**src/rtl/vga_scan_driver.sv**
```systemverilog
// vga_scan_driver
//   Generates VGA 640x480@60 timing from a 100 MHz clock using a free-running
//   divide-by-4 pixel enable, exposes the current visible coordinate to the
//   compositor, and registers the compositor colour plus sync/blank signals
//   so they leave the block aligned with each other.
//
// Ports
//   clk          system clock (100 MHz), the only clock
//   rst          asynchronous active-high reset
//   color        12-bit pixel colour from the compositor, {R,G,B} 4 bits each
//   x, y         current visible column/row (0 outside the active region)
//   hs, vs       horizontal/vertical sync, active low, registered
//   r, g, b      registered colour outputs, forced to 0 outside active video
//   rdn          display-active, active low, aligned with r/g/b
//   frame_start  one-clk pulse when the counters wrap to the top-left corner
module vga_scan_driver #(
  parameter int H_SYNC  = 96,
  parameter int H_BACK  = 48,
  parameter int H_VIS   = 640,
  parameter int H_TOTAL = 800,
  parameter int V_SYNC  = 2,
  parameter int V_BACK  = 33,
  parameter int V_VIS   = 480,
  parameter int V_TOTAL = 525
) (
  input  logic        clk,
  input  logic        rst,
  input  logic [11:0] color,
  output logic [9:0]  x,
  output logic [8:0]  y,
  output logic        hs,
  output logic        vs,
  output logic [3:0]  r,
  output logic [3:0]  g,
  output logic [3:0]  b,
  output logic        rdn,
  output logic        frame_start
);

  // Timing boundaries sized to the 10-bit counters so every compare is
  // width-matched.
  localparam logic [9:0] H_LAST      = 10'(H_TOTAL - 1);
  localparam logic [9:0] V_LAST      = 10'(V_TOTAL - 1);
  localparam logic [9:0] H_SYNC_END  = 10'(H_SYNC);
  localparam logic [9:0] V_SYNC_END  = 10'(V_SYNC);
  localparam logic [9:0] H_ACT_BEG   = 10'(H_SYNC + H_BACK);
  localparam logic [9:0] H_ACT_END   = 10'(H_SYNC + H_BACK + H_VIS);
  localparam logic [9:0] V_ACT_BEG   = 10'(V_SYNC + V_BACK);
  localparam logic [9:0] V_ACT_END   = 10'(V_SYNC + V_BACK + V_VIS);

  logic [1:0]  presc_q, presc_d;
  logic [9:0]  h_cnt_q, h_cnt_d;
  logic [9:0]  v_cnt_q, v_cnt_d;
  logic        frame_start_q, frame_start_d;
  logic        hs_q, hs_d;
  logic        vs_q, vs_d;
  logic        rdn_q, rdn_d;
  logic [11:0] rgb_q, rgb_d;

  logic pix_en;
  logic hsync_raw;
  logic vsync_raw;
  logic active;

  always_ff @(posedge clk or posedge rst) begin
    if (rst) begin
      presc_q       <= 2'd0;
      h_cnt_q       <= 10'd0;
      v_cnt_q       <= 10'd0;
      frame_start_q <= 1'b0;
      hs_q          <= 1'b1;
      vs_q          <= 1'b1;
      rdn_q         <= 1'b1;
      rgb_q         <= 12'h000;
    end else begin
      presc_q       <= presc_d;
      h_cnt_q       <= h_cnt_d;
      v_cnt_q       <= v_cnt_d;
      frame_start_q <= frame_start_d;
      hs_q          <= hs_d;
      vs_q          <= vs_d;
      rdn_q         <= rdn_d;
      rgb_q         <= rgb_d;
    end
  end

  // Pixel-rate scan counters. frame_start is registered so its single-clk
  // pulse coincides with the counters sitting at (0,0).
  always_comb begin
    presc_d       = presc_q + 2'd1;
    pix_en        = (presc_q == 2'd3);
    h_cnt_d       = h_cnt_q;
    v_cnt_d       = v_cnt_q;
    frame_start_d = 1'b0;
    if (pix_en) begin
      if (h_cnt_q == H_LAST) begin
        h_cnt_d = 10'd0;
        if (v_cnt_q == V_LAST) begin
          v_cnt_d       = 10'd0;
          frame_start_d = 1'b1;
        end else begin
          v_cnt_d = v_cnt_q + 10'd1;
        end
      end else begin
        h_cnt_d = h_cnt_q + 10'd1;
      end
    end
  end

  // Raw timing decode and coordinates. x/y are combinational so the
  // compositor has a full pixel period to produce color before it is latched.
  always_comb begin
    hsync_raw = (h_cnt_q >= H_SYNC_END);
    vsync_raw = (v_cnt_q >= V_SYNC_END);
    active    = (h_cnt_q >= H_ACT_BEG) && (h_cnt_q < H_ACT_END) &&
                (v_cnt_q >= V_ACT_BEG) && (v_cnt_q < V_ACT_END);
    x = 10'd0;
    y = 9'd0;
    if (active) begin
      x = h_cnt_q - H_ACT_BEG;
      y = 9'(v_cnt_q - V_ACT_BEG);
    end
  end

  // Output stage: colour and sync share one pixel of latency. The colour
  // mux selects a constant outside active video so an undefined color input
  // there never reaches the pins.
  always_comb begin
    hs_d  = hs_q;
    vs_d  = vs_q;
    rdn_d = rdn_q;
    rgb_d = rgb_q;
    if (pix_en) begin
      hs_d  = hsync_raw;
      vs_d  = vsync_raw;
      rdn_d = ~active;
      if (active) begin
        rgb_d = color;
      end else begin
        rgb_d = 12'h000;
      end
    end
  end

  assign hs          = hs_q;
  assign vs          = vs_q;
  assign rdn         = rdn_q;
  assign r           = rgb_q[11:8];
  assign g           = rgb_q[7:4];
  assign b           = rgb_q[3:0];
  assign frame_start = frame_start_q;

endmodule

```
**config.mk**
```make
export PLATFORM = asap7
export DESIGN_NAME = vga_scan_driver
export DESIGN_NICKNAME = d
export VERILOG_FILES = /design/src/rtl/vga_scan_driver.sv
export SDC_FILE = /design/constraint.sdc
export NUM_CORES = 1
export LEC_CHECK = 0
export BUFFER_PORTS_ARGS = -buffer_cell BUFx4_ASAP7_75t_R
export CELL_PAD_IN_SITES_DETAIL_PLACEMENT = 0
export CELL_PAD_IN_SITES_GLOBAL_PLACEMENT = 1
export CORE_UTILIZATION = 40
export CORNER = TC
export CTS_BUF_LIST = BUFx4_ASAP7_75t_R BUFx8_ASAP7_75t_R
export CTS_CLUSTER_SIZE = 12
export DETAILED_ROUTE_END_ITERATION = 10
export HOLD_SLACK_MARGIN = 3.0
export PLACE_DENSITY = 0.75
export SLEW_MARGIN = 20
export SYNTH_ARGS = -nofsm -noshare
export SYNTH_HDL_FRONTEND = slang
export SYNTH_SLANG_ARGS = --single-unit
```
**constraint.sdc**
```tcl
# times in ps, capacitances in fF
create_clock -name clk -period 450 [get_ports clk]
set_clock_uncertainty 10 [all_clocks]
set_input_delay 90 -clock clk [delete_from_list [all_inputs] [get_ports clk]]
set_output_delay 90 -clock clk [all_outputs]
set_load 1 [all_outputs]
```
==> metrics.md, run 1 <==
| Metric | Value |
|---|---|
| Crit end category | output pin |
| Pin count of the biggest net entering global routing | 21 |
| IO Port Bufs | 48 |
| Placed cells | roughly 380 |
| Top-area cell type share of the netlist area | 0.423 |
| Vias in the first global route | 2,394 |
| Routability congestion estimate | between 0.5 and 0.6 |
| Row cnt | 33 |
| Hold Startpoint | hs$_DFFE_PP1P_ |
| Req. time, crit path | 350 ps |
| CTS tree | done |
| Post-synthesis compound-gate area fraction | 0.156 |
| Synth cell types | 30 |
| Simple-Gate Fraction of Synth Area | 0.251 |
| Register area share after synthesis | 0.423 |
| Fmax | 2310 MHz |
| Hold crit path type | reg -> reg |
| Antenna-violating nets left | 0 |
| Most used DFF post-synth | DFFASRHQNx1 |
| Yosys top cell by area | DFFASRHQNx1 |
| Via/cell ratio | about 6.2 |
| CTS clk-pin slew, worst paths | 24 ps |
| Final net count | around 340 |
| Post-synthesis area per instance | 0.142 sq um |
| Share of layout cells above drive strength 1 | 0.453 |
| Cell Area, Synth | around 34 sq um |
| Critical Path Sink | x[9] |
| Cts bufs inserted | 5 |
| I/O Pins | 49 |
| Fin cells | 397 |
| Initial Util | 0.416 |
| Remaining DRCs | 0 |
| Hold Violations, Final | 0 |
| Post-synthesis adder-cell area fraction | 0 |
| CP Class | reg -> out |
| Starting DRT DRC Count | 99 |
| Die X | 11.2 um |
| Leak | slightly above 40 nW |
| Slew @ Worst Pin | 189 ps |
| Area grow syn2layout | 26.8% |
| Die Ht | 11.2 um |
| CORE AREA | around 82 sq um |
| Cell area power density | roughly 3000 nW/um^2 |
| Synth warn | 1 |
| Ys async rst share | 1.00 |
| Slew margin rel. | 0.408 |
| Critical path arrival | 333 ps |
| Fin crit share | 0.962 |
| Xor and xnor area share after synthesis | 0.0895 |
| Post-synth top cells | DFFASRHQNx1 (38), AND2x2 (36), INVx1 (28) |
| Clk buf depth | 2 |
| First-pass GRT wire length | 1120 um |
| Number of detailed-route iterations in the first pass | 4 |
| H-tree Lvls | 2 |
| Root buffer cell | BUFx4 |
| Clock sink count | 38 |
| Worst Reg2Reg Path Length in Cells | 4 |
| CP startpoint kind | register |
| CP Max Fanout | 10 |
| WL per Instance | 1.75 um |
| Pins over their slew limit | 0 |
| Gate Count Post-Synth | approximately 240 |
| TNS Setup | 0 ps |
| R2R Setup Slk | 136 ps |
| VDD IR-drop max | 1.07 mV |
| Total GRT Usage | 0.0702 |
| RR Startpoint | presc_q[0]$_DFF_PP0_ |
| Clk Latency, worst-skew pair | 56 ps |
| Cells taking the most area after synthesis | DFFASRHQNx1 (42%), AND2x2 (9.3%), XOR2x2 (4.7%), XNOR2x2 (4.2%), AO32x1 (4.1%) |
| # setup viols final | 0 |
| Status | complete, no violations |
| Largest family of logic cells by synthesized area | simple AND/OR/NAND/NOR gates |
| RSZ-0062 raised after global routing | no |
| RR Endpoint | v_cnt_q[7]$_DFFE_PP0P_ |
| Post-cts gate resize count | 0 |
| Crit. Startpoint | v_cnt_q[3]$_DFFE_PP0P_ |
| Seq cells post-synth | 38 |
| Tmin final | 433 ps |
| Count leader, synth | DFFASRHQNx1 |
| Ant diodes | 0 |
| Via count | ~2.5k |
| Max-cap violations | 0 |
| Wirelength, routed | 694 um |
| Grt ovf | 0 |
| Final HPWL DP | 497 um |
| DIE AREA | 126 sq um |
## cell usage in the layout (no fill, tap or decap)
cell type,n
AO21x1,4
AO221x1,2
BUFx8,1
OR2x2,7
AOI21x1,6
OR4x1,6
AO31x2,1
OA211x2,6
AOI211x1,2
OR4x2,1
NAND2x1,4
TIEHIx1,38
XNOR2x2,9
DFFASRHQNx1,38
NOR3x1,2
NOR2x1,9
OA21x2,9
XOR2x2,10
OR5x1,3
INVx4,1
INVx2,1
AO32x1,12
AND2x2,36
OR3x2,1
BUFx3,14
OAI21x1,4
BUFx4,53
OR3x1,10
AND5x1,1
INVx1,28
AND3x1,6
AND4x1,6
## through the flow
step	cell area, sq um	power (mW)	hold WS, ps	utilization	setup WS (ps)
5_1_grt	43.2	0.133	49.7	0.528	7.35
6_report	43.2	0.129	48.0	0.528	17.1
3_3_place_gp	41.9	0.0662	48.6	0.512	47.8
2_1_floorplan	35.6	0.0626	46.2	-	87.2
3_5_place_dp	41.9	0.0662	49.4	0.512	44.2
4_1_cts	43.2	0.130	48.7	0.528	15.4
## where the power goes
| part | switching (mW) | total, mW | leakage (nW) | internal [mW] |
|---|---|---|---|---|
| Clock | 0.0350 | 0.0642 | 0.989 | 0.0292 |
| Combinational | 0.00473 | 0.00756 | 34.6 | 0.00279 |
| Sequential | 0 | 0.0568 | 5.61 | 0.0568 |
| Total | 0.0397 | 0.129 | 41.2 | 0.0888 |
## routing by layer
| metal | wire length [um] | share of wire | global-route usage |
|---|---|---|---|
| M6 | 0 | 0 | 0 |
| M4 | 65 | 0.094 | 0.0255 |
| M7 | 0 | 0 | 0 |
| M2 | 267 | 0.38 | 0.157 |
| M3 | 342 | 0.49 | 0.143 |
| M5 | 18 | 0.026 | 0.0164 |
## area by class of cell
| cell class | instances | area [sq um] |
|---|---|---|
| fillers | 465 | 38.6 |
| inverters | 28 | 1.22 |
| multi-input cells | 157 | 17.0 |
| flip-flops and latches | 38 | 14.4 |
| clock buffers | 6 | 0.685 |
| well taps | 66 | 1.92 |
| tie cells | 38 | 1.66 |
| repair buffers | 62 | 6.12 |
| clock inverters | 2 | 0.146 |
## flip-flops by register name, indices dropped and copies added (netlist names)
name         count
presc_q          2
rdn              1
v_cnt_q         10
vs               1
frame_start      1
h_cnt_q         10
rgb_q           12
hs               1
## timing repair
action                                  CTS  global route
endpoints found under the hold margin     0             0
setup buffers                             4             0
hold buffers                              0             0
endpoints found under the setup margin   12             0
## kinds of logic (layout without fill, tap and decap cells)
kind of cell | Yosys count | in the layout
and+or+nand+nor | 92 | 92
AOI/OAI and AO/OA | 45 | 46
buffers and inverters | 44 | 98
DFF | 38 | 38
xor gates and xnor gates | 19 | 19
other | 1 | 38
## worst min path at each step
| stage | endpoint | slack, ps | cells past startpoint |
|---|---|---|---|
| 2_1_floorplan | vs$_DFFE_PP1P_ | 46 | 1 |
| 3_3_place_gp | vs$_DFFE_PP1P_ | 49 | 1 |
| 3_5_place_dp | vs$_DFFE_PP1P_ | 49 | 1 |
| 4_1_cts | vs$_DFFE_PP1P_ | 49 | 1 |
| 5_1_grt | hs$_DFFE_PP1P_ | 50 | 1 |
| 6_report | hs$_DFFE_PP1P_ | 48 | 1 |
## critical path, stage by stage (launching register included)
cell and delay, ps:
DFFASRHQNx1 72, OA211x2 57, AND4x1 27, OA211x2 48
OA211x2 45, BUFx4 27
No activity file was read; power rests on OpenSTA's default activity.
==> run 2, diff against run 1 <==
CTS_BUF_LIST = BUFx8_ASAP7_75t_R   (was BUFx4_ASAP7_75t_R BUFx8_ASAP7_75t_R)
clock period = 560 ps   (was 450 ps; I/O delays follow)
==> metrics.md, run 2 (synthesized netlist as in run 1, its figures left out) <==
| Metric | Value |
|---|---|
| RSZ-0062 raised after global routing | no |
| Clk buf depth | 2 |
| Cts bufs inserted | 5 |
| First-pass GRT wire length | 1060 um |
| Grt ovf | 0 |
| CTS clk-pin slew, worst paths | 16 ps |
| Cell area power density | 2670 nW/um^2 |
| Fin area | 42.1 sq um |
| CP Class | reg -> out |
| Total GRT Usage | 0.0665 |
| Ant diodes | 0 |
| Most flop-heavy register | rgb_q |
| Die Ht | 11.2 um |
| Leak | 38.7 nW |
| Wirelength, routed | 663 um |
| H-tree Lvls | 2 |
| Top Registers | rgb_q x12, h_cnt_q x10, v_cnt_q x10 |
| Hold Violations, Final | 0 |
| Area grow syn2layout | 23.8% |
| Max-cap violations | 0 |
| Slew @ Worst Pin | 234 ps |
| CTS tree | done |
| Starting DRT DRC Count | between 50 and 60 |
| Final worst slack | slightly below 80 ps |
| Critical path arrival | approximately 360 ps |
| Via/cell ratio | 6.14 |
| DP Worst Slack | roughly 130 ps |
| Fillers | between 400 and 500 |
| CP Max Fanout | 20 |
| Row cnt | 33 |
| Pin count of the biggest net entering global routing | 26 |
| Via count | 2,350 |
| Number of detailed-route iterations in the first pass | 2 |
| # setup viols final | 0 |
| Clk Latency, worst-skew pair | 48 ps |
| Die X | roughly 11 um |
| DIE AREA | 126 sq um |
| Most common cell after layout, fill and taps aside | BUFx4 |
| CP startpoint kind | register |
| Final HPWL DP | 490 um |
| Fin cells | about 380 |
| WL per Instance | between 1.5 and 2 um |
| Postcts setup bufs | 0 |
| Max FFs per register | 12 |
| IO Port Bufs | 48 |
| TNS Setup | 0 ps |
| Pwr Total | 0.112 mW |
| Status | complete, no violations |
| Fin crit share | 0.859 |
| CORE AREA | 81.8 sq um |
| Clock sink count | 38 |
| Antenna-violating nets left | 0 |
| Hold slack | 48.3 ps |
| Remaining DRCs | 0 |
| Hold crit path type | reg -> reg |
| Routability congestion estimate | 0.501 |
| Slew margin rel. | 0.268 |
| Most frequent cells in the layout | BUFx4 (48), DFFASRHQNx1 (38), TIEHIx1 (38) |
| Fin util | 0.515 |
| VDD IR-drop max | 0.977 mV |
| Root buffer cell | BUFx8 |
| I/O Pins | roughly 50 |
| Initial Util | 0.416 |
| Crit end category | output pin |
| Pins over their slew limit | 0 |
| DP Area | just over 40 sq um |
| Tmin final | 481 ps |
| Placed cells | 375 |
| Share of layout cells above drive strength 1 | 0.429 |
| Vias in the first global route | 2,157 |
| Post-cts gate resize count | 0 |
| Final net count | 330 |
| Fmax | 2080 MHz |
| Req. time, crit path | 438 ps |
| Hold-fix buffers, CTS | 0 |
## run 2: cell count changes in the layout (fill, tap and decap cells not counted), sizes merged
cell | before | now
OA211 | 6 | 5
INV | 30 | 31
BUF | 68 | 54
## run 2: final timing paths
kind	startpoint	endpoint	slack (ps)	depth (start not counted)
max in group asynchronous	rst	rgb_q[5]$_DFFE_PP0P_	319	3
worst min register to register	hs$_DFFE_PP1P_	hs$_DFFE_PP1P_	48	1
worst max register to register	presc_q[0]$_DFF_PP0_	v_cnt_q[7]$_DFFE_PP0P_	247	4
min in group asynchronous	rst	h_cnt_q[7]$_DFFE_PP0P_	114	2
worst max-delay path	v_cnt_q[3]$_DFFE_PP0P_	x[9]	79	5
worst min-delay path	hs$_DFFE_PP1P_	hs$_DFFE_PP1P_	48	1
## run 2: metal layers
metal	track usage	wire [um]	vias up	share of wire
M7	0	0	-	0
M6	0	0	0	0
M5	0.0168	18	0	0.027
M4	0.0232	52	26	0.078
M3	0.136	316	113	0.48
M2	0.148	275	1286	0.41
M1	-	-	925	-
## run 2: layout make-up
type                            count  area, sq um  area share
Tap cell                           66         1.92      0.0457
Clock inverter                      3        0.190     0.00450
Sequential cell                    38         14.4       0.342
Inverter                           28         1.22      0.0291
Clock buffer                        5        0.875      0.0208
Timing Repair Buffer               49         4.99       0.118
Tie cell                           38         1.66      0.0394
Multi-Input combinational cell    156         16.9       0.400
## run 2: worst max-delay path: stages, from the launching register on
cell and delay (ps):
DFFASRHQNx1 82, OA211x2 64, AND4x1 25, OA211x2 59, OA211x2 53, BUFx4 27
## run 2: report_power, final
part           switching (mW)  internal (mW)
Sequential                  0         0.0460
Combinational         0.00382        0.00224
Clock                  0.0283         0.0320
==> run 3, diff against run 2 <==
RECOVER_POWER = 100   (was not set)
==> metrics.md, run 3 (synthesized netlist as in run 1, its figures left out) <==
| Metric | Value |
|---|---|
| Cell area power density | around 2700 nW/um^2 |
| Root buffer cell | BUFx8 |
| Area of the multi-input gates | 16.8 sq um |
| Final worst slack | 78.6 ps |
| Initial Util | 0.416 |
| Top Registers | rgb_q x12, h_cnt_q x10, v_cnt_q x10 |
| RSZ-0062 raised after global routing | no |
| DP Worst Slack | 132 ps |
| Pins over their slew limit | 0 |
| Cts bufs inserted | 5 |
| Final HPWL DP | 490 um |
| CP Class | reg -> out |
| Pin count of the biggest net entering global routing | 26 |
| Req. time, crit path | 438 ps |
| Starting DRT DRC Count | 45 |
| Clock sink count | 38 |
| CORE AREA | between 80 and 90 sq um |
| Via/cell ratio | 6.16 |
| CP Max Fanout | 20 |
| Post-cts gate resize count | 0 |
| Leak | ~39 nW |
| Crit-path cells | OA211x2 -> AND4x1 -> OA211x2 -> OA211x2 -> BUFx4 |
| Psw | 0.0321 mW |
| Remaining DRCs | 0 |
| Die Ht | about 11 um |
| Most common cell after layout, fill and taps aside | BUFx4 |
| CP startpoint kind | register |
| Via count | 2,358 |
| Hold Violations, Final | 0 |
| Slowest stage delay, CP | 82 ps |
| Slew margin rel. | 0.269 |
| Int Pwr | 0.0802 mW |
| DIE AREA | 126 sq um |
| Slew @ Worst Pin | 234 ps |
| TNS Setup | 0 ps |
| Postcts setup bufs | 0 |
| Clk Latency, worst-skew pair | 48 ps |
| IO Port Bufs | 48 |
| Fillers | 446 |
| CTS tree | done |
| VDD IR-drop max | 0.977 mV |
| Fin cells | between 300 and 400 |
| Register area | ~14 sq um |
| Net Sw Frac | 0.286 |
| Vias in the first global route | about 2.2k |
| Critical path arrival | 359 ps |
| I/O Pins | 49 |
| Total GRT Usage | 0.0665 |
| Max-cap violations | 0 |
| WL per Instance | 1.73 um |
| Clk buf depth | 2 |
| Flop pwr share | 0.410 |
| Most frequent cells in the layout | BUFx4 (48), DFFASRHQNx1 (38), TIEHIx1 (38) |
| # setup viols final | 0 |
| Most used cell, CP | OA211x2 |
| Area grow syn2layout | 23.7% |
| Critical path's slowest cell | DFFASRHQNx1 |
| Max FFs per register | 12 |
| Clock power frac | 0.537 |
| Final net count | 330 |
| CTS clk-pin slew, worst paths | 16 ps |
| First-pass GRT wire length | 1060 um |
| Tmin final | 481 ps |
| Number of detailed-route iterations in the first pass | 2 |
| Placed cells | 375 |
| Die X | 11.2 um |
| Fmax | 2080 MHz |
| Wirelength, routed | 664 um |
| Hold crit path type | reg -> reg |
| Grt ovf | 0 |
| Row cnt | 33 |
| Status | complete, no violations |
| Crit path max-delay family | compound AO/OA/AOI/OAI gates |
| Crit end category | output pin |
| Hold-fix buffers, CTS | 0 |
| Most flop-heavy register | rgb_q |
| Hold slack | 48.3 ps |
| Combinational share of power | 0.054 |
| Share of layout cells above drive strength 1 | 0.423 |
| Critical path buffer and inverter count | 1 |
| Antenna-violating nets left | 0 |
| H-tree Lvls | 2 |
| Fin crit share | 0.860 |
| Routability congestion estimate | 0.501 |
| Ant diodes | 0 |
run 3: changes by cell type in the layout (fill, tap and decap cells not counted):
| cell | change |
|---|---|
| OR3x2 | -1 |
| OR3x1 | +1 |
| OR4x2 | -1 |
| OR4x1 | +1 |
| BUFx3 | -1 |
| BUFx2 | +1 |
run 3: cell type report:
class | count | share of cell area
sequential | 38 | 0.342
timing repair buffer | 49 | 0.118
clock inverter | 3 | 0.00450
tap | 66 | 0.0457
tie | 38 | 0.0395
inverter | 28 | 0.0291
clock buffer | 5 | 0.0208
multi-input combinational | 156 | 0.400
run 3: worst paths after layout:
kind                                         from                     end  slack (ps)  cells after the start
min reg2reg                        hs$_DFFE_PP1P_          hs$_DFFE_PP1P_          48                      1
min in group asynchronous                     rst  h_cnt_q[7]$_DFFE_PP0P_         114                      2
max in group asynchronous                     rst    rgb_q[5]$_DFFE_PP0P_         309                      3
min                                hs$_DFFE_PP1P_          hs$_DFFE_PP1P_          48                      1
max                        v_cnt_q[3]$_DFFE_PP0P_                    x[9]          79                      5
max reg2reg                  presc_q[0]$_DFF_PP0_  v_cnt_q[7]$_DFFE_PP0P_         230                      4
run 3: layer usage:
metal / vias to the layer above / track usage / wire [um]
M2: 1292 / 0.148 / 275
M4: 26 / 0.0232 / 52
M5: 0 / 0.0168 / 18
M6: 0 / 0 / 0
M1: 925 / - / -
M7: - / 0 / 0
M3: 115 / 0.136 / 318
run 3: power by group through the flow:
| stage | sequential, mW | clock [mW] | combinational [mW] |
|---|---|---|---|
| 2_1_floorplan | 0.0472 | 0 | 0.00307 |
| 3_3_place_gp | 0.0472 | 0 | 0.00604 |
| 3_5_place_dp | 0.0472 | 0 | 0.00605 |
| 4_1_cts | 0.0460 | 0.0615 | 0.00607 |
| 5_1_grt | 0.0459 | 0.0647 | 0.00649 |
| 6_report | 0.0460 | 0.0603 | 0.00605 |
run 3: per-stage QoR:
step	cell area, sq um	power [mW]	utilization
floorplan	35.6	0.0503	-
global placement	41.1	0.0533	0.502
global route	42.1	0.117	0.515
finish	42.1	0.112	0.515
detailed placement	41.1	0.0533	0.502
CTS	42.1	0.114	0.515
run 3: worst register-to-register path, stage delays in order (launching register included):
cell and delay (ps):
DFFASRHQNx1 79, OR5x1 65, OR3x1 73, OR4x1 54, XOR2x2 35
